[src/rtl/imem_loader_pkg.sv]
// ----------------------------------------------------------------------------
// imem_loader_pkg
//   Shared types and constants for the instruction-memory loader.
//   - loader_state_t : frame-parser state encoding
//   - LOADER_MAGIC   : start-of-frame byte
//   - LOADER_ACK/NAK : response bytes returned to the UART transmitter
// ----------------------------------------------------------------------------
package imem_loader_pkg;

   typedef enum logic [2:0] {
      IDLE,
      LEN_LO,
      LEN_HI,
      DATA,
      CSUM,
      RESP
   } loader_state_t;

   localparam logic [7:0] LOADER_MAGIC = 8'hA5;
   localparam logic [7:0] LOADER_ACK   = 8'h06;
   localparam logic [7:0] LOADER_NAK   = 8'h15;

endpackage

[src/rtl/imem_loader_byte_word_packer.sv]
// ----------------------------------------------------------------------------
// byte_word_packer
//   Packs a byte stream into 32-bit little-endian words (first byte -> [7:0]).
//   When the 4th byte of a word is accepted on cycle t, word_valid is high for
//   exactly cycle t+1 with the assembled word on word_data.
// Ports:
//   clk, reset   : clock, asynchronous active-high reset
//   clear        : synchronous restart of the byte counter (discards partials)
//   byte_valid   : byte_data holds a byte to pack this cycle
//   byte_data    : incoming byte
//   byte_cnt     : number of bytes already held for the current word (0..3)
//   word_valid   : one-cycle pulse, word_data is a complete word
//   word_data    : last completed word
// ----------------------------------------------------------------------------
module byte_word_packer (
   input  logic        clk,
   input  logic        reset,
   input  logic        clear,
   input  logic        byte_valid,
   input  logic [7:0]  byte_data,
   output logic [1:0]  byte_cnt,
   output logic        word_valid,
   output logic [31:0] word_data
);

   logic [23:0] low_bytes;

   // NOTE: sequential state uses non-blocking assignments so every register
   // samples pre-edge values; blocking here would create ordering races.
   always_ff @(posedge clk or posedge reset) begin
      if (reset) begin
         byte_cnt   <= 2'd0;
         low_bytes  <= 24'd0;
         word_valid <= 1'b0;
         word_data  <= 32'd0;
      end else begin
         word_valid <= 1'b0;
         if (clear) begin
            byte_cnt <= 2'd0;
         end else if (byte_valid) begin
            if (byte_cnt == 2'd3) begin
               word_valid <= 1'b1;
               word_data  <= {byte_data, low_bytes};
            end else begin
               low_bytes[{byte_cnt, 3'b000} +: 8] <= byte_data;
            end
            byte_cnt <= byte_cnt + 2'd1;
         end
      end
   end

endmodule

[src/rtl/imem_loader.sv]
// ----------------------------------------------------------------------------
// imem_loader
//   Writer side of the instruction memory. Parses a framed UART byte stream
//     A5 | LEN_LO | LEN_HI | 4*N data bytes (LSB first per word) | XOR csum
//   writes each word through the memory write port, holds the core in reset
//   while loading and answers with ACK (0x06) or NAK (0x15).
// Ports:
//   clk, reset          : clock, asynchronous active-high reset
//   rx_valid, rx_data   : received-byte strobe and byte
//   ack_valid, ack_data : pending response byte (held until ack_ready)
//   ack_ready           : transmitter accepts the response
//   mem_we, mem_addr,
//   mem_wdata           : instruction-memory write port
//   cpu_reset_n         : core reset, low while loading or after a failed load
//   busy                : a frame is in progress (state not IDLE)
//   error               : sticky failure of the last frame
// ----------------------------------------------------------------------------
module imem_loader
   import imem_loader_pkg::*;
#(
   parameter int ADDR_WIDTH     = 10,
   parameter int DATA_WIDTH     = 32,
   parameter int TIMEOUT_CYCLES = 1000000,
   parameter int HOLD_AT_RESET  = 1
) (
   input  logic                  clk,
   input  logic                  reset,
   input  logic                  rx_valid,
   input  logic [7:0]            rx_data,
   output logic                  ack_valid,
   output logic [7:0]            ack_data,
   input  logic                  ack_ready,
   output logic                  mem_we,
   output logic [ADDR_WIDTH-1:0] mem_addr,
   output logic [DATA_WIDTH-1:0] mem_wdata,
   output logic                  cpu_reset_n,
   output logic                  busy,
   output logic                  error
);

   localparam int                  TO_W      = $clog2(TIMEOUT_CYCLES + 1);
   localparam logic [TO_W-1:0]     TO_LAST   = TO_W'(TIMEOUT_CYCLES - 1);
   localparam logic [31:0]         MAX_WORDS = 32'd1 << ADDR_WIDTH;
   localparam logic [ADDR_WIDTH:0] ONE_WIDE  = (ADDR_WIDTH + 1)'(1);
   localparam logic                HOLD      = (HOLD_AT_RESET != 0);

   loader_state_t          state;
   logic [7:0]             len_lo;
   logic [7:0]             csum;
   logic [ADDR_WIDTH:0]    word_count;
   logic [ADDR_WIDTH-1:0]  word_idx;
   logic [TO_W-1:0]        idle_cnt;

   logic [1:0]             pk_byte_cnt;
   logic                   pk_word_valid;
   logic [31:0]            pk_word_data;

   logic [31:0]            n_words;
   logic                   len_ok;
   logic                   last_word;
   logic                   waiting;
   logic                   timed_out;

   // NOTE: every signal assigned in always_comb gets a default first, so no
   // path leaves it unassigned and no latch is inferred.
   always_comb begin
      n_words   = 32'd0;
      len_ok    = 1'b0;
      last_word = 1'b0;
      waiting   = 1'b0;
      timed_out = 1'b0;

      n_words   = {16'd0, rx_data, len_lo};
      len_ok    = (n_words != 32'd0) && (n_words <= MAX_WORDS);
      last_word = ({1'b0, word_idx} == (word_count - ONE_WIDE));
      waiting   = (state inside {LEN_LO, LEN_HI, DATA, CSUM});
      // A byte arriving on the expiry cycle wins over the timeout.
      timed_out = waiting && !rx_valid && (idle_cnt == TO_LAST);
   end

   byte_word_packer u_packer (
      .clk        (clk),
      .reset      (reset),
      .clear      (state != DATA),
      .byte_valid (rx_valid && (state == DATA)),
      .byte_data  (rx_data),
      .byte_cnt   (pk_byte_cnt),
      .word_valid (pk_word_valid),
      .word_data  (pk_word_data)
   );

   assign mem_we    = pk_word_valid;
   assign mem_wdata = pk_word_data;
   assign mem_addr  = word_idx;
   assign busy      = (state != IDLE);

   always_ff @(posedge clk or posedge reset) begin
      if (reset) begin
         state       <= IDLE;
         len_lo      <= 8'd0;
         csum        <= 8'd0;
         word_count  <= '0;
         word_idx    <= '0;
         idle_cnt    <= '0;
         ack_valid   <= 1'b0;
         ack_data    <= 8'h00;
         error       <= 1'b0;
         cpu_reset_n <= !HOLD;
      end else begin
         if (rx_valid || !waiting) idle_cnt <= '0;
         else                      idle_cnt <= idle_cnt + TO_W'(1);

         // Index advances on the write cycle, so mem_addr names the word
         // being written while mem_we is high.
         if (pk_word_valid) word_idx <= word_idx + ADDR_WIDTH'(1);

         case (state)
            IDLE: begin
               if (rx_valid && rx_data == LOADER_MAGIC) begin
                  state       <= LEN_LO;
                  cpu_reset_n <= 1'b0;
                  error       <= 1'b0;
                  word_idx    <= '0;
                  csum        <= 8'd0;
               end
            end
            LEN_LO: begin
               if (rx_valid) begin
                  len_lo <= rx_data;
                  state  <= LEN_HI;
               end
            end
            LEN_HI: begin
               if (rx_valid) begin
                  if (len_ok) begin
                     word_count <= n_words[ADDR_WIDTH:0];
                     state      <= DATA;
                  end else begin
                     state     <= RESP;
                     ack_valid <= 1'b1;
                     ack_data  <= LOADER_NAK;
                     error     <= 1'b1;
                  end
               end
            end
            DATA: begin
               if (rx_valid) begin
                  csum <= csum ^ rx_data;
                  if (pk_byte_cnt == 2'd3 && last_word) state <= CSUM;
               end
            end
            CSUM: begin
               if (rx_valid) begin
                  state     <= RESP;
                  ack_valid <= 1'b1;
                  if (rx_data == csum) begin
                     ack_data <= LOADER_ACK;
                  end else begin
                     ack_data <= LOADER_NAK;
                     error    <= 1'b1;
                  end
               end
            end
            RESP: begin
               if (ack_valid && ack_ready) begin
                  ack_valid <= 1'b0;
                  state     <= IDLE;
                  if (ack_data == LOADER_ACK) cpu_reset_n <= 1'b1;
               end
            end
            default: state <= IDLE;
         endcase

         if (timed_out) begin
            state     <= RESP;
            ack_valid <= 1'b1;
            ack_data  <= LOADER_NAK;
            error     <= 1'b1;
         end
      end
   end

endmodule

[config.mk]
export PLATFORM = asap7
export DESIGN_NAME = imem_loader
export DESIGN_NICKNAME = d
export VERILOG_FILES = /design/src/rtl/imem_loader_pkg.sv /design/src/rtl/imem_loader_byte_word_packer.sv /design/src/rtl/imem_loader.sv
export SDC_FILE = /design/constraint.sdc
export NUM_CORES = 1
export LEC_CHECK = 0
export ABC_AREA = 0
export BUFFER_PORTS_ARGS = -buffer_cell BUFx4_ASAP7_75t_R
export CAP_MARGIN = 15
export CELL_PAD_IN_SITES_DETAIL_PLACEMENT = 1
export CELL_PAD_IN_SITES_GLOBAL_PLACEMENT = 1
export CORE_UTILIZATION = 40
export CORNER = WC
export CTS_BUF_LIST = BUFx4_ASAP7_75t_R BUFx8_ASAP7_75t_R
export CTS_CLUSTER_SIZE = 20
export DETAILED_ROUTE_END_ITERATION = 12
export PLACE_DENSITY_LB_ADDON = 0.05
export SYNTH_ARGS = -nofsm -noshare
export SYNTH_HDL_FRONTEND = slang
export SYNTH_SLANG_ARGS = --single-unit
export TNS_END_PERCENT = 30
[constraint.sdc]
# times in ps, capacitances in fF
create_clock -name clk -period 1785 [get_ports clk]
set_clock_uncertainty 5 [all_clocks]
set_input_delay 89.25 -clock clk [delete_from_list [all_inputs] [get_ports clk]]
set_output_delay 89.25 -clock clk [all_outputs]
set_load 1 [all_outputs]
[asap7_excerpts/config.mk]
# Excerpt of asap7/config.mk
# A value set with ?= is a default, which the design's own settings replace.
export DONT_USE_CELLS          = *x1p*_ASAP7* *xp*_ASAP7*
export DONT_USE_CELLS          += SDF* ICG*
export PLACE_DENSITY ?= 0.60
export MIN_ROUTING_LAYER       ?= M2
export MIN_CLK_ROUTING_LAYER   ?= M4
export MAX_ROUTING_LAYER       ?= M7
[asap7_excerpts/tech.lef]
# Excerpt of asap7/lef/asap7_tech_1x_201209.lef
LAYER M2
  TYPE ROUTING ;
  DIRECTION HORIZONTAL ;
  WIDTH 0.018 ;
  PITCH 0.045 0.036 ;
END M2
LAYER M3
  TYPE ROUTING ;
  DIRECTION VERTICAL ;
  PITCH 0.036 ;
  WIDTH 0.018 ;
END M3
LAYER M4
  TYPE ROUTING ;
  DIRECTION HORIZONTAL ;
  PITCH 0.048 ;
  WIDTH 0.024 ;
END M4
LAYER M5
  TYPE ROUTING ;
  DIRECTION VERTICAL ;
  PITCH 0.048 ;
  WIDTH 0.024 ;
END M5
LAYER M6
  TYPE ROUTING ;
  DIRECTION HORIZONTAL ;
  PITCH 0.064 ;
  WIDTH 0.032 ;
END M6
LAYER M7
  TYPE ROUTING ;
  DIRECTION VERTICAL ;
  PITCH 0.064 ;
  WIDTH 0.032 ;
  TYPE ROUTING ;
  DIRECTION VERTICAL ;
END M7
# Excerpt of asap7/lef/asap7sc7p5t_28_R_1x_220121a.lef
SITE asap7sc7p5t
  CLASS CORE ;
  SIZE 0.054 BY 0.270 ;
END asap7sc7p5t
[asap7_excerpts/setRC.tcl]
# Excerpt of asap7/setRC.tcl
# kohm/um and fF/um, for estimates until the routed wires are extracted.
set_layer_rc -layer M2 -resistance 4.62311E-02 -capacitance 1.84542E-01
set_layer_rc -layer M3 -resistance 3.63251E-02 -capacitance 1.53955E-01
set_layer_rc -layer M4 -resistance 2.03083E-02 -capacitance 1.89434E-01
set_layer_rc -layer M5 -resistance 1.93005E-02 -capacitance 1.71593E-01
set_layer_rc -layer M6 -resistance 1.18619E-02 -capacitance 1.76146E-01
set_layer_rc -layer M7 -resistance 1.25311E-02 -capacitance 1.47030E-01
set_wire_rc -signal -resistance 3.23151E-02 -capacitance 1.73323E-01
set_wire_rc -clock -resistance 5.13971E-02 -capacitance 1.44549E-01
[asap7_excerpts/cells.lib]
/* Parts of the Liberty data used for synthesis and timing (excerpt, values as in the source). It
   holds, for a selection of cell families, the type with the most total area after synthesis of the
   first run. It also covers part of the worst setup path after layout of the first run. Delay
   tables are given for some arcs of that path, cut to the rows and columns near its slews and
   loads. All files have the units and conditions of the first. Everything else is left out. */
/* asap7/lib/NLDM/asap7sc7p5t_INVBUF_RVT_SS_nldm_220122.lib.gz */
library (asap7sc7p5t_INVBUF_RVT_SS_nldm_211120) {
  delay_model : table_lookup;
  capacitive_load_unit (1,ff);
  leakage_power_unit : "1pW";
  time_unit : "1ps";
  voltage_unit : "1V";
  nom_temperature : 100;
  nom_voltage : 0.63;
  operating_conditions (PVT_0P63V_100C) {
    process : 1;
    temperature : 100;
    voltage : 0.63;
  }
  lu_table_template (delay_template_7x7_x1) {
    variable_1 : input_net_transition;
    variable_2 : total_output_net_capacitance;
  }
  cell (BUFx2_ASAP7_75t_R) {
    area : 0.0729;
    pin (Y) {
      direction : output;
      function : "A";
      max_capacitance : 92.16;
      timing () {
        related_pin : "A";
        timing_sense : positive_unate;
        timing_type : combinational;
        cell_rise (delay_template_7x7_x1) {
          index_1 ("160, 320");
          index_2 ("23.04, 46.08, 92.16");
          values ( \
            "132.318, 205.994, 353.48", \
            "152.355, 226.391, 373.977" \
          );
        }
      }
    }
    pin (A) {
      direction : input;
      capacitance : 0.5065;
      rise_capacitance : 0.5065;
      fall_capacitance : 0.506375;
    }
  }
}
/* asap7/lib/NLDM/asap7sc7p5t_OA_RVT_SS_nldm_211120.lib.gz */
library (asap7sc7p5t_OA_RVT_SS_nldm_211120) {
  lu_table_template (delay_template_7x7_x1) {
    variable_1 : input_net_transition;
    variable_2 : total_output_net_capacitance;
  }
  cell (OA21x2_ASAP7_75t_R) {
    area : 0.10206;
    leakage_power () {
      value : 2495.68;
    }
    pin (Y) {
      direction : output;
      function : "(A1 * B) + (A2 * B)";
      max_capacitance : 92.16;
      timing () {
        related_pin : "A2";
        timing_sense : positive_unate;
        timing_type : combinational;
        cell_rise (delay_template_7x7_x1) {
          index_1 ("80, 160, 320");
          index_2 ("1.44, 2.88, 5.76");
          values ( \
            "50.5105, 56.3339, 66.6191", \
            "64.0367, 69.9439, 80.5234", \
            "82.2653, 89.0499, 99.8085" \
          );
        }
      }
    }
    pin (A1) {
      direction : input;
      capacitance : 0.513005;
      rise_capacitance : 0.508331;
      fall_capacitance : 0.513005;
    }
    pin (A2) {
      direction : input;
      capacitance : 0.542924;
      rise_capacitance : 0.542924;
      fall_capacitance : 0.542145;
    }
    pin (B) {
      direction : input;
      capacitance : 0.531608;
      rise_capacitance : 0.531608;
      fall_capacitance : 0.525547;
    }
  }
}
/* asap7/lib/NLDM/asap7sc7p5t_SEQ_RVT_SS_nldm_220123.lib */
library (asap7sc7p5t_SEQ_RVT_SS_nldm_220123) {
  lu_table_template (delay_template_7x7) {
    variable_1 : input_net_transition;
    variable_2 : total_output_net_capacitance;
  }
  cell (DFFASRHQNx1_ASAP7_75t_R) {
    area : 0.37908;
    leakage_power () {
      value : 4004.39;
    }
    pin (QN) {
      direction : output;
      function : "IQN";
      max_capacitance : 46.08;
      timing () {
        related_pin : "CLK";
        timing_sense : non_unate;
        timing_type : rising_edge;
        cell_rise (delay_template_7x7) {
          index_1 ("10, 20, 40");
          index_2 ("2.88, 5.76, 11.52");
          values ( \
            "98.8772, 121.191, 159.987", \
            "102.605, 124.919, 163.711", \
            "109.524, 131.846, 170.7" \
          );
        }
      }
    }
    pin (CLK) {
      direction : input;
      capacitance : 0.433982;
      rise_capacitance : 0.433982;
      fall_capacitance : 0.433396;
    }
    pin (D) {
      direction : input;
      capacitance : 0.527811;
      rise_capacitance : 0.527811;
      fall_capacitance : 0.521693;
    }
    pin (RESETN) {
      direction : input;
      capacitance : 0.704025;
      rise_capacitance : 0.704025;
      fall_capacitance : 0.701066;
    }
    pin (SETN) {
      direction : input;
      capacitance : 1.02641;
      rise_capacitance : 1.02641;
      fall_capacitance : 1.0259;
    }
    ff (IQN,IQNN) {
      clear : "!SETN";
      clocked_on : "CLK";
      next_state : "!D";
      preset : "!RESETN";
    }
  }
}
/* asap7/lib/NLDM/asap7sc7p5t_SIMPLE_RVT_SS_nldm_211120.lib.gz */
library (asap7sc7p5t_SIMPLE_RVT_SS_nldm_211120) {
  lu_table_template (delay_template_7x7_x1) {
    variable_1 : input_net_transition;
    variable_2 : total_output_net_capacitance;
  }
  cell (NAND2x1_ASAP7_75t_R) {
    area : 0.08748;
    leakage_power () {
      value : 1019.9;
    }
    pin (Y) {
      direction : output;
      function : "(!A) + (!B)";
      max_capacitance : 46.08;
    }
    pin (A) {
      direction : input;
      capacitance : 0.924899;
      rise_capacitance : 0.924899;
      fall_capacitance : 0.89242;
    }
    pin (B) {
      direction : input;
      capacitance : 0.924444;
      rise_capacitance : 0.924352;
      fall_capacitance : 0.924444;
    }
  }
  cell (OR3x1_ASAP7_75t_R) {
    area : 0.08748;
    pin (Y) {
      direction : output;
      function : "(A) + (B) + (C)";
      max_capacitance : 46.08;
      timing () {
        related_pin : "C";
        timing_sense : positive_unate;
        timing_type : combinational;
        cell_fall (delay_template_7x7_x1) {
          index_1 ("40, 80, 160");
          index_2 ("0.72, 1.44");
          values ( \
            "49.9615, 55.4759", \
            "55.8616, 61.5917", \
            "63.9555, 70.0792" \
          );
        }
      }
    }
    pin (A) {
      direction : input;
      capacitance : 0.549179;
      rise_capacitance : 0.549179;
      fall_capacitance : 0.548439;
    }
    pin (B) {
      direction : input;
      capacitance : 0.510903;
      rise_capacitance : 0.504309;
      fall_capacitance : 0.510903;
    }
    pin (C) {
      direction : input;
      capacitance : 0.511424;
      rise_capacitance : 0.50249;
      fall_capacitance : 0.511424;
    }
  }
}
Use of the excerpt's cells after synthesis of the first run
{ "synth_cell_usage": {"columns": ["cell", "n", "area_um2"], "rows": [
  ["DFFASRHQNx1", 125, 47.385],
  ["OA21x2", 82, 8.369],
  ["NAND2x1", 95, 8.311],
  ["OR3x1", 36, 3.149],
  ["BUFx2", 39, 2.843],
  ["other types (27)", 249, 23.022],
  ["all cells", 626, 93.079]
]} }

Slew, load and delay along the final worst setup path of the first run
Loads are pin plus wire capacitance. Wire resistance can move a delay away from a plain table lookup.
{ "layout_launch": {"path_type": "flip-flop to flip-flop", "launch_clk_at_ps": 112.6} }
{ "layout_arcs": {"columns": ["cell", "arc", "edge_in_out", "input_wire_delay_ps", "input_transition_ps", "fanout", "load_fF", "cell_delay_ps"], "rows": [
  ["DFFASRHQNx1", "CLK to QN", "rise to rise", 0.0, 23.0, 8, 5.47, 123.3],
  ["INVx1", "A to Y", "rise to fall", 0.4, 99.8, 3, 1.83, 38.6],
  ["OR3x1", "C to Y", "fall to fall", 0.2, 42.6, 1, 0.56, 49.1],
  ["BUFx2", "A to Y", "fall to fall", 0.0, 19.3, 19, 14.23, 65.1],
  ["NOR2x1", "A to Y", "fall to rise", 3.0, 82.9, 19, 14.84, 121.7],
  ["BUFx2", "A to Y", "rise to rise", 0.9, 229.4, 39, 32.38, 164.2],
  ["OA21x2", "A2 to Y", "rise to rise", 16.2, 258.6, 1, 0.75, 72.2]
]} }
{ "layout_path_end": {"arrival_time_ps": 767.6, "t_required_ps": 1860.8, "path_slack_ps": 1093.3} }

==> impl_metrics.prom, run 1 <==
# TYPE chip_impl_metric gauge
chip_impl_metric{name="area_delta_synth_final",unit="%"} 18.4
chip_impl_metric{name="final_cells",unit=""} 922
chip_impl_metric{name="ys_seq_elements",unit=""} 125
chip_impl_metric{name="synth.cell_area",unit="µm²"} 93.1
chip_impl_metric{name="critical_path_required",unit="ps"} 1861
chip_impl_metric{name="detailed_placer_s_ending_hpwl",unit="µm"} 1280
chip_impl_metric{name="final_min_period_over_clock_period",unit=""} 0.388
chip_impl_metric{name="post_drt_wl_per_cell",unit="µm"} 2.01
chip_impl_info{name="status",value="completed"} 1
chip_impl_metric{name="clk_pin_slew",unit="ps"} 23
chip_impl_metric{name="floorplan.die.height",unit="µm"} 17.3
chip_impl_metric{name="synth-compound-area-share",unit=""} 0.148
chip_impl_metric{name="fin_nets",unit=""} 810
chip_impl_metric{name="p_seq_frac",unit=""} 0.413
chip_impl_metric{name="synth_adder_area_share",unit=""} 0.00141
chip_impl_metric{name="cap_viol_max_count",unit=""} 0
chip_impl_metric{name="seq_area_frac_synth",unit=""} 0.509
chip_impl_metric{name="cp.arrival",unit="ps"} 768
chip_impl_metric{name="boundaryPins",unit=""} 67
chip_impl_info{name="timing.critical_path.to_type",value="flip-flop"} 1
chip_impl_metric{name="post_route_wl",unit="µm"} 1850
chip_impl_metric{name="mapped_avg_cell_area",unit="µm²"} 0.149
chip_impl_metric{name="dieWidth",unit="µm"} 17.3
chip_impl_metric{name="clock_sinks",unit=""} 125
chip_impl_metric{name="yosysWarnings",unit=""} 1
chip_impl_info{name="worstSetupStartpointType",value="flip-flop"} 1
chip_impl_metric{name="tightestPinTransition",unit="ps"} 259
chip_impl_metric{name="diodes",unit=""} 0
chip_impl_metric{name="clk_latency",unit="ps"} 114
chip_impl_metric{name="p_int",unit="mW"} 0.158
chip_impl_info{name="root_buffer_cell",value="BUFx4_ASAP7_75t_R"} 1
chip_impl_metric{name="grt_pass1_wl",unit="µm"} 2960
chip_impl_info{name="yosysMostFrequentCell",value="DFFASRHQNx1_ASAP7_75t_R"} 1
chip_impl_info{name="clock_tree_from_tritoncts",value="built"} 1
chip_impl_metric{name="post_drt_via_cell_ratio",unit=""} 6.58
chip_impl_metric{name="power.switching_fraction",unit=""} 0.295
chip_impl_metric{name="ys_async_sr_fraction",unit=""} 1.00
chip_impl_metric{name="total_of_endpoints_with_negative_setup_slack_in_the_final_report",unit=""} 0
chip_impl_metric{name="reg2regPathDepth",unit=""} 6
chip_impl_metric{name="slew_headroom",unit=""} 0.192
chip_impl_info{name="crit-reg2reg-launch",value="state[2]$_DFFE_PP0P_"} 1
chip_impl_metric{name="dp_cell_count",unit=""} 891
chip_impl_info{name="min-delay-path-class",value="input pin to asynchronous set/reset pin"} 1
chip_impl_metric{name="cts.hold.buffers_added",unit=""} 0
chip_impl_metric{name="drc",unit=""} 0
chip_impl_metric{name="fillerInstances",unit=""} 1489
chip_impl_metric{name="initial_utilization",unit=""} 0.404
chip_impl_metric{name="ctsResizeCount",unit=""} 0
chip_impl_metric{name="globalRouteTotalUtil",unit=""} 0.0770
chip_impl_metric{name="setup_total_negative_slack",unit="ps"} 0
chip_impl_metric{name="power-per-cell-area",unit="nW/µm²"} 2050
chip_impl_metric{name="vias_in_the_first_global_route",unit=""} 5626
chip_impl_metric{name="xor_xnor_cell_area_share_of_the_yosys_netlist",unit=""} 0.0500
chip_impl_metric{name="synth_simple_gate_area_frac",unit=""} 0.225
chip_impl_metric{name="violation_count_after_the_first_detailed_routing_iteration",unit=""} 93
chip_impl_metric{name="clock_power_share",unit=""} 0.264
chip_impl_metric{name="cts_max_path_buffers",unit=""} 2
chip_impl_metric{name="hold_violations",unit=""} 0
chip_impl_metric{name="report.final.slew_viol_count",unit=""} 0
chip_impl_info{name="criticalPathCategory",value="flip-flop to flip-flop"} 1
chip_impl_metric{name="power.static_leakage",unit="nW"} 1110
chip_impl_metric{name="cts_setup_buffers",unit=""} 0
chip_impl_metric{name="grt_start_max_net_pins",unit=""} 82
chip_impl_metric{name="htree_num_levels",unit=""} 4
chip_impl_metric{name="fin_crit",unit="ps"} 692
chip_impl_metric{name="ff2ff_setup_slack",unit="ps"} 1093
chip_impl_metric{name="fin_hold_ws",unit="ps"} 17.6
chip_impl_metric{name="floorplan.core_area",unit="µm²"} 230
chip_impl_metric{name="synth_cell_types",unit=""} 32
chip_impl_info{name="worst_reg2reg_endpoint",value="u_packer.word_data[0]$_DFFE_PP0P_"} 1
chip_impl_metric{name="globalRouteOverflowTotal",unit=""} 0
chip_impl_info{name="cp-endpoint",value="u_packer.word_data[0]$_DFFE_PP0P_"} 1
chip_impl_metric{name="ant_nets",unit=""} 0
chip_impl_metric{name="inserted_clock_buffers",unit=""} 17
chip_impl_metric{name="num_rows",unit=""} 56
chip_impl_metric{name="netlist.area_leader.share",unit=""} 0.509
chip_impl_metric{name="switching_power",unit="mW"} 0.0666
chip_impl_metric{name="drt_pass1_iterations",unit=""} 3
chip_impl_info{name="synth_top_cells_by_area",value="DFFASRHQNx1_ASAP7_75t_R (51%), OA21x2_ASAP7_75t_R (9.0%), NAND2x1_ASAP7_75t_R (8.9%)"} 1
chip_impl_metric{name="largest_vdd_supply_drop",unit="mV"} 0.656
chip_impl_metric{name="place.gp.congestion",unit=""} 0.543
chip_impl_metric{name="achievable-frequency",unit="GHz"} 1.45
chip_impl_metric{name="drive_above_1_share",unit=""} 0.310
chip_impl_metric{name="comb_power_share",unit=""} 0.324
chip_impl_metric{name="crit_path_max_fanout",unit=""} 39
chip_impl_info{name="ys_top_cells_by_count",value="DFFASRHQNx1_ASAP7_75t_R (125), NAND2x1_ASAP7_75t_R (95), OA21x2_ASAP7_75t_R (82), INVx1_ASAP7_75t_R (73), BUFx2_ASAP7_75t_R (39)"} 1
chip_impl_metric{name="port_buffers",unit=""} 62
chip_impl_info{name="post-synth-top-area-cell",value="DFFASRHQNx1_ASAP7_75t_R"} 1
chip_impl_info{name="dominantRegCellSynth",value="DFFASRHQNx1_ASAP7_75t_R"} 1
chip_impl_info{name="worstSetupStartpoint",value="state[2]$_DFFE_PP0P_"} 1
chip_impl_metric{name="route.vias.total",unit=""} 6064
chip_impl_info{name="synth_comb_area_leader",value="simple AND/OR/NAND/NOR gates"} 1
chip_impl_metric{name="die-area",unit="µm²"} 298
chip_impl_metric{name="postSynthCellCount",unit=""} 626
chip_impl_info{name="rsz0062_at_grt",value="no"} 1
-- flip-flops by register name, summed over array words and instances (netlist names), 2 cells and up --
signal	count
len_lo	8
state	3
ack_data	3
idle_cnt	20
csum	8
u_packer.word_data	32
u_packer.low_bytes	24
mem_addr	10
u_packer.byte_cnt	2
word_count	11
-- final cells by class --
cell class	count	area, µm²	share of cell area
tap	112	3.27	0.0296
clock inverter	9	0.729	0.00662
inverter	73	3.24	0.0294
sequential	125	47.4	0.430
tie	129	5.64	0.0512
multi-input combinational	387	39.6	0.359
timing repair buffer	65	6.59	0.0598
clock buffer	22	3.78	0.0343
-- power by group through the flow --
stage	clock network, mW	logic, mW	registers (mW)
after floorplan	0	0.0539	0.0936
after global placement	0	0.0727	0.0943
after detailed placement	0	0.0735	0.0946
after CTS	0.0604	0.0738	0.0933
after global routing	0.0625	0.0771	0.0942
final	0.0594	0.0729	0.0931
-- through the flow --
| stage | power, mW | instance area (µm²) | util | worst slack [ps] |
|---|---|---|---|---|
| 4_1_cts | 0.228 | 110 | 0.479 | 1100 |
| 6_report | 0.225 | 110 | 0.479 | 1093 |
| 2_1_floorplan | 0.147 | 98.6 | - | 1098 |
| 3_3_place_gp | 0.167 | 106 | 0.459 | 1114 |
| 3_5_place_dp | 0.168 | 106 | 0.459 | 1100 |
| 5_1_grt | 0.234 | 110 | 0.479 | 1062 |
-- critical path: stages, from the launching register on --
cell and delay (ps):
DFFASRHQNx1_ASAP7_75t_R 123, INVx1_ASAP7_75t_R 39, OR3x1_ASAP7_75t_R 49, BUFx2_ASAP7_75t_R 65, NOR2x1_ASAP7_75t_R 122, BUFx2_ASAP7_75t_R 164
OA21x2_ASAP7_75t_R 72
-- metal layers --
layer  wire (µm)  global-route usage  part of all wire  vias to the layer above
M1             -                   -                 -                     2259
M2           760               0.184              0.41                     3510
M3           931               0.153              0.50                      243
M4           115              0.0195             0.062                       50
M5            40              0.0212             0.022                        2
M6             0                   0                 0                        0
M7             0                   0                 0                        -
-- logic make-up after synthesis --
kind of cell | after synthesis
flops | 125
xor+xnor | 29
simple gates | 229
other cells | 2
fa+ha+maj | 1
compound gates | 128
buf+inv | 112
-- layout by cell type (no fill, tap or decap), types with 3 or more instances in the layout --
master | synthesis | final
AOI21x1_ASAP7_75t_R | 9 | 9
DFFASRHQNx1_ASAP7_75t_R | 125 | 125
OAI21x1_ASAP7_75t_R | 9 | 9
TIELOx1_ASAP7_75t_R | 1 | 4
INVx3_ASAP7_75t_R | 0 | 3
XNOR2x2_ASAP7_75t_R | 16 | 16
TIEHIx1_ASAP7_75t_R | 1 | 125
OA21x2_ASAP7_75t_R | 82 | 82
INVx4_ASAP7_75t_R | 0 | 3
BUFx8_ASAP7_75t_R | 0 | 21
XOR2x2_ASAP7_75t_R | 13 | 13
OR3x1_ASAP7_75t_R | 36 | 36
OR2x4_ASAP7_75t_R | 3 | 3
AND3x1_ASAP7_75t_R | 29 | 29
OR5x2_ASAP7_75t_R | 3 | 3
OR4x1_ASAP7_75t_R | 7 | 7
OA211x2_ASAP7_75t_R | 3 | 3
OR2x2_ASAP7_75t_R | 11 | 11
AND4x1_ASAP7_75t_R | 8 | 8
INVx1_ASAP7_75t_R | 73 | 72
NAND2x1_ASAP7_75t_R | 95 | 95
AO21x1_ASAP7_75t_R | 11 | 11
AND2x2_ASAP7_75t_R | 21 | 21
OAI22x1_ASAP7_75t_R | 10 | 10
AND5x1_ASAP7_75t_R | 4 | 4
NOR2x1_ASAP7_75t_R | 6 | 6
BUFx4_ASAP7_75t_R | 0 | 63
NAND3x1_ASAP7_75t_R | 3 | 3
-- worst min-delay path by stage --
stage,startpoint,to,slack [ps],depth (start not counted)
after global placement,cpu_reset_n$_DFFE_PP0P_,cpu_reset_n$_DFFE_PP0P_,80,1
after floorplan,cpu_reset_n$_DFFE_PP0P_,cpu_reset_n$_DFFE_PP0P_,76,1
after global routing,reset,idle_cnt[2]$_DFF_PP0_,12,2
after detailed placement,cpu_reset_n$_DFFE_PP0P_,cpu_reset_n$_DFFE_PP0P_,82,1
final,reset,idle_cnt[4]$_DFF_PP0_,18,2
after CTS,reset,idle_cnt[2]$_DFF_PP0_,16,2
Power figures use the tool's default switching activity.
==> inputs of run 2 (changes only) <==
ABC_AREA = 1   (was 0)
clock period = 580 ps   (was 1785 ps; I/O delays follow)
==> impl_metrics.prom, run 2 <==
# TYPE chip_impl_metric gauge
chip_impl_metric{name="p_int",unit="mW"} 0.347
chip_impl_metric{name="clock_power_share",unit=""} 0.322
chip_impl_metric{name="port_buffers",unit=""} 62
chip_impl_metric{name="diodes",unit=""} 0
chip_impl_metric{name="initial_utilization",unit=""} 0.410
chip_impl_metric{name="critical_path_required",unit="ps"} 664
chip_impl_metric{name="clk_pin_slew",unit="ps"} 26
chip_impl_info{name="biggest_registers_after_layout",value="u_packer.word_data (32), u_packer.low_bytes (24), idle_cnt (20)"} 1
chip_impl_metric{name="post_drt_via_cell_ratio",unit=""} 6.19
chip_impl_metric{name="switching_power",unit="mW"} 0.199
chip_impl_info{name="dominantRegCellSynth",value="DFFASRHQNx1_ASAP7_75t_R"} 1
chip_impl_info{name="yosysMostFrequentCell",value="DFFASRHQNx1_ASAP7_75t_R"} 1
chip_impl_metric{name="ys_async_sr_fraction",unit=""} 1.00
chip_impl_info{name="worst_reg2reg_endpoint",value="idle_cnt[16]$_DFF_PP0_"} 1
chip_impl_metric{name="power-per-cell-area",unit="nW/µm²"} 4610
chip_impl_metric{name="violation_count_after_the_first_detailed_routing_iteration",unit=""} 132
chip_impl_metric{name="p_seq_frac",unit=""} 0.394
chip_impl_metric{name="min_path_cells",unit=""} 4
chip_impl_metric{name="hold_violations",unit=""} 0
chip_impl_metric{name="reg2regPathDepth",unit=""} 11
chip_impl_metric{name="route.vias.total",unit=""} 6469
chip_impl_metric{name="comb_power_share",unit=""} 0.284
chip_impl_metric{name="cp.arrival",unit="ps"} 600
chip_impl_info{name="largest_register",value="u_packer.word_data"} 1
chip_impl_metric{name="mapped_avg_cell_area",unit="µm²"} 0.139
chip_impl_metric{name="floorplan.core_area",unit="µm²"} 241
chip_impl_info{name="ys_top_cells_by_count",value="DFFASRHQNx1_ASAP7_75t_R (125), INVx1_ASAP7_75t_R (112), NAND2x1_ASAP7_75t_R (91), NOR2x1_ASAP7_75t_R (78), AO21x1_ASAP7_75t_R (67)"} 1
chip_impl_metric{name="grt_pass1_wl",unit="µm"} 3220
chip_impl_metric{name="globalRouteTotalUtil",unit=""} 0.0775
chip_impl_metric{name="tightestPinTransition",unit="ps"} 227
chip_impl_info{name="synth_top_cells_by_area",value="DFFASRHQNx1_ASAP7_75t_R (48%), NAND2x1_ASAP7_75t_R (8.1%), NOR2x1_ASAP7_75t_R (6.9%)"} 1
chip_impl_metric{name="synth.cell_area",unit="µm²"} 98.9
chip_impl_metric{name="power.switching_fraction",unit=""} 0.364
chip_impl_metric{name="fin_crit",unit="ps"} 515
chip_impl_metric{name="crit_path_max_fanout",unit=""} 5
chip_impl_metric{name="detailed_placer_s_ending_hpwl",unit="µm"} 1380
chip_impl_metric{name="slew_headroom",unit=""} 0.290
chip_impl_info{name="worstSetupStartpointType",value="flip-flop"} 1
chip_impl_metric{name="dp_cell_count",unit=""} 994
chip_impl_metric{name="htree_num_levels",unit=""} 4
chip_impl_metric{name="inserted_clock_buffers",unit=""} 17
chip_impl_info{name="root_buffer_cell",value="BUFx4_ASAP7_75t_R"} 1
chip_impl_metric{name="clk_latency",unit="ps"} 115
chip_impl_info{name="criticalPathCategory",value="flip-flop to flip-flop"} 1
chip_impl_metric{name="synth_cell_types",unit=""} 38
chip_impl_metric{name="ff2ff_setup_slack",unit="ps"} 65
chip_impl_info{name="status",value="completed"} 1
chip_impl_metric{name="final_min_period_over_clock_period",unit=""} 0.888
chip_impl_metric{name="floorplan.die.height",unit="µm"} 17.7
chip_impl_metric{name="dieWidth",unit="µm"} 17.7
chip_impl_metric{name="cap_viol_max_count",unit=""} 0
chip_impl_info{name="crit-reg2reg-launch",value="idle_cnt[0]$_DFF_PP0_"} 1
chip_impl_metric{name="die-area",unit="µm²"} 314
chip_impl_metric{name="postSynthCellCount",unit=""} 710
chip_impl_metric{name="setup_total_negative_slack",unit="ps"} 0
chip_impl_info{name="worst_hold_path.endpoint",value="len_lo[3]$_DFFE_PP0P_"} 1
chip_impl_metric{name="place_area",unit="µm²"} 113
chip_impl_metric{name="yosysWarnings",unit=""} 1
chip_impl_metric{name="drt_pass1_iterations",unit=""} 3
chip_impl_metric{name="seq_area_frac_synth",unit=""} 0.479
chip_impl_metric{name="final_cells",unit=""} 1045
chip_impl_metric{name="achievable-frequency",unit="GHz"} 1.94
chip_impl_metric{name="total_of_endpoints_with_negative_setup_slack_in_the_final_report",unit=""} 0
chip_impl_metric{name="netlist.area_leader.share",unit=""} 0.479
chip_impl_info{name="timing.critical_path.to_type",value="flip-flop"} 1
chip_impl_metric{name="globalRouteOverflowTotal",unit=""} 0
chip_impl_metric{name="report.final.slew_viol_count",unit=""} 0
chip_impl_metric{name="largest_vdd_supply_drop",unit="mV"} 1.84
chip_impl_metric{name="ant_nets",unit=""} 0
chip_impl_metric{name="drive_above_1_share",unit=""} 0.238
chip_impl_info{name="rsz0062_at_grt",value="no"} 1
chip_impl_metric{name="fillerInstances",unit=""} 1676
chip_impl_metric{name="vias_in_the_first_global_route",unit=""} 6379
chip_impl_metric{name="post_drt_wl_per_cell",unit="µm"} 1.85
chip_impl_metric{name="post_route_wl",unit="µm"} 1930
chip_impl_metric{name="grt_start_max_net_pins",unit=""} 72
chip_impl_info{name="min-delay-path-class",value="input pin to flip-flop"} 1
chip_impl_metric{name="power.total",unit="mW"} 0.548
chip_impl_info{name="hold_path.startpoint",value="rx_data[3]"} 1
chip_impl_metric{name="boundaryPins",unit=""} 67
chip_impl_metric{name="place.gp.congestion",unit=""} 0.522
chip_impl_metric{name="cts_setup_buffers",unit=""} 0
chip_impl_metric{name="ys_seq_elements",unit=""} 125
chip_impl_metric{name="share_of_the_core_filled_with_cells",unit=""} 0.493
chip_impl_metric{name="cts_max_path_buffers",unit=""} 2
chip_impl_metric{name="area_delta_synth_final",unit="%"} 20.3
chip_impl_metric{name="power.static_leakage",unit="nW"} 1290
chip_impl_info{name="clock_tree_from_tritoncts",value="built"} 1
chip_impl_metric{name="fin_nets",unit=""} 931
chip_impl_info{name="highest_count_cells_in_the_layout_ignoring_fill_and_taps",value="DFFASRHQNx1_ASAP7_75t_R (125), TIEHIx1_ASAP7_75t_R (125), INVx1_ASAP7_75t_R (111), NAND2x1_ASAP7_75t_R (91), NOR2x1_ASAP7_75t_R (78)"} 1
chip_impl_metric{name="drc",unit=""} 0
chip_impl_info{name="post-synth-top-area-cell",value="DFFASRHQNx1_ASAP7_75t_R"} 1
chip_impl_metric{name="num_rows",unit=""} 57
chip_impl_metric{name="fin_area",unit="µm²"} 119
chip_impl_metric{name="largest_register_ff_count",unit=""} 32
chip_impl_metric{name="clock_sinks",unit=""} 125
## run 2: kinds of logic after synthesis
family                 count (synthesis)  synth area share
buffers and inverters                151            0.0820
other                                  2          0.000885
AO/OA/AOI/OAI                        130             0.129
XOR/XNOR                              20            0.0326
flip-flops                           125             0.479
AND/OR/NAND/NOR                      282             0.276
## run 2: worst max-delay path by stage
stage	startpoint	depth (start not counted)	slack (ps)	endpoint
floorplan	idle_cnt[0]$_DFF_PP0_	11	95	idle_cnt[16]$_DFF_PP0_
global placement	idle_cnt[0]$_DFF_PP0_	11	79	idle_cnt[16]$_DFF_PP0_
detailed placement	idle_cnt[0]$_DFF_PP0_	11	60	idle_cnt[15]$_DFF_PP0_
CTS	idle_cnt[0]$_DFF_PP0_	11	60	idle_cnt[15]$_DFF_PP0_
global route	idle_cnt[0]$_DFF_PP0_	11	40	idle_cnt[15]$_DFF_PP0_
finish	idle_cnt[0]$_DFF_PP0_	11	65	idle_cnt[16]$_DFF_PP0_
## run 2: through the flow
step                      hold slack, ps  setup WS (ps)
after floorplan                     34.6           94.9
after global placement              77.5           78.5
after detailed placement            80.2           59.7
after CTS                         0.0522           60.2
after global routing                1.12           39.7
final                               8.54           64.7
## run 2: area by class of cell
| type | instances | area, µm² | share of cell area |
|---|---|---|---|
| sequential | 125 | 47.4 | 0.399 |
| multi-input combinational | 432 | 43.3 | 0.364 |
| timing repair buffer | 97 | 9.08 | 0.0764 |
| tie | 129 | 5.64 | 0.0475 |
| inverter | 117 | 5.29 | 0.0445 |
| tap | 114 | 3.32 | 0.0280 |
| clock buffer | 17 | 2.90 | 0.0244 |
| clock inverter | 14 | 1.98 | 0.0167 |
## run 2: what timing repair did
| action | 4_1_cts | 5_1_grt |
|---|---|---|
| endpoints found under the hold margin | 111 | 1 |
| resized for setup | 0 | 0 |
| hold buffers | 19 | 1 |
## run 2: power by group through the flow
| stage | clock network, mW | logic, mW | registers [mW] |
|---|---|---|---|
| 2_1_floorplan | 0 | 0.132 | 0.216 |
| 3_3_place_gp | 0 | 0.153 | 0.219 |
| 5_1_grt | 0.187 | 0.166 | 0.218 |
| 6_report | 0.176 | 0.155 | 0.216 |
| 3_5_place_dp | 0 | 0.154 | 0.220 |
| 4_1_cts | 0.180 | 0.157 | 0.217 |
## run 2: critical path, cell delays in order, from the launching register on
cell,delay [ps]
DFFASRHQNx1_ASAP7_75t_R,110
NOR2x2_ASAP7_75t_R,36
NAND2x2_ASAP7_75t_R,30
NOR2x2_ASAP7_75t_R,26
NAND2x2_ASAP7_75t_R,31
NOR2x2_ASAP7_75t_R,33
NAND2x2_ASAP7_75t_R,42
NOR2x2_ASAP7_75t_R,33
NAND2x2_ASAP7_75t_R,36
NOR2x1_ASAP7_75t_R,31
NAND2x1_ASAP7_75t_R,31
AND3x2_ASAP7_75t_R,44
## run 2: layer usage
layer / up-vias / wire length [µm] / global-route usage
M2: 3685 / 796 / 0.179
M4: 51 / 104 / 0.0182
M1: 2498 / - / -
M5: 0 / 41 / 0.0179
M6: 0 / 0 / 0
M3: 235 / 991 / 0.162
M7: - / 0 / 0
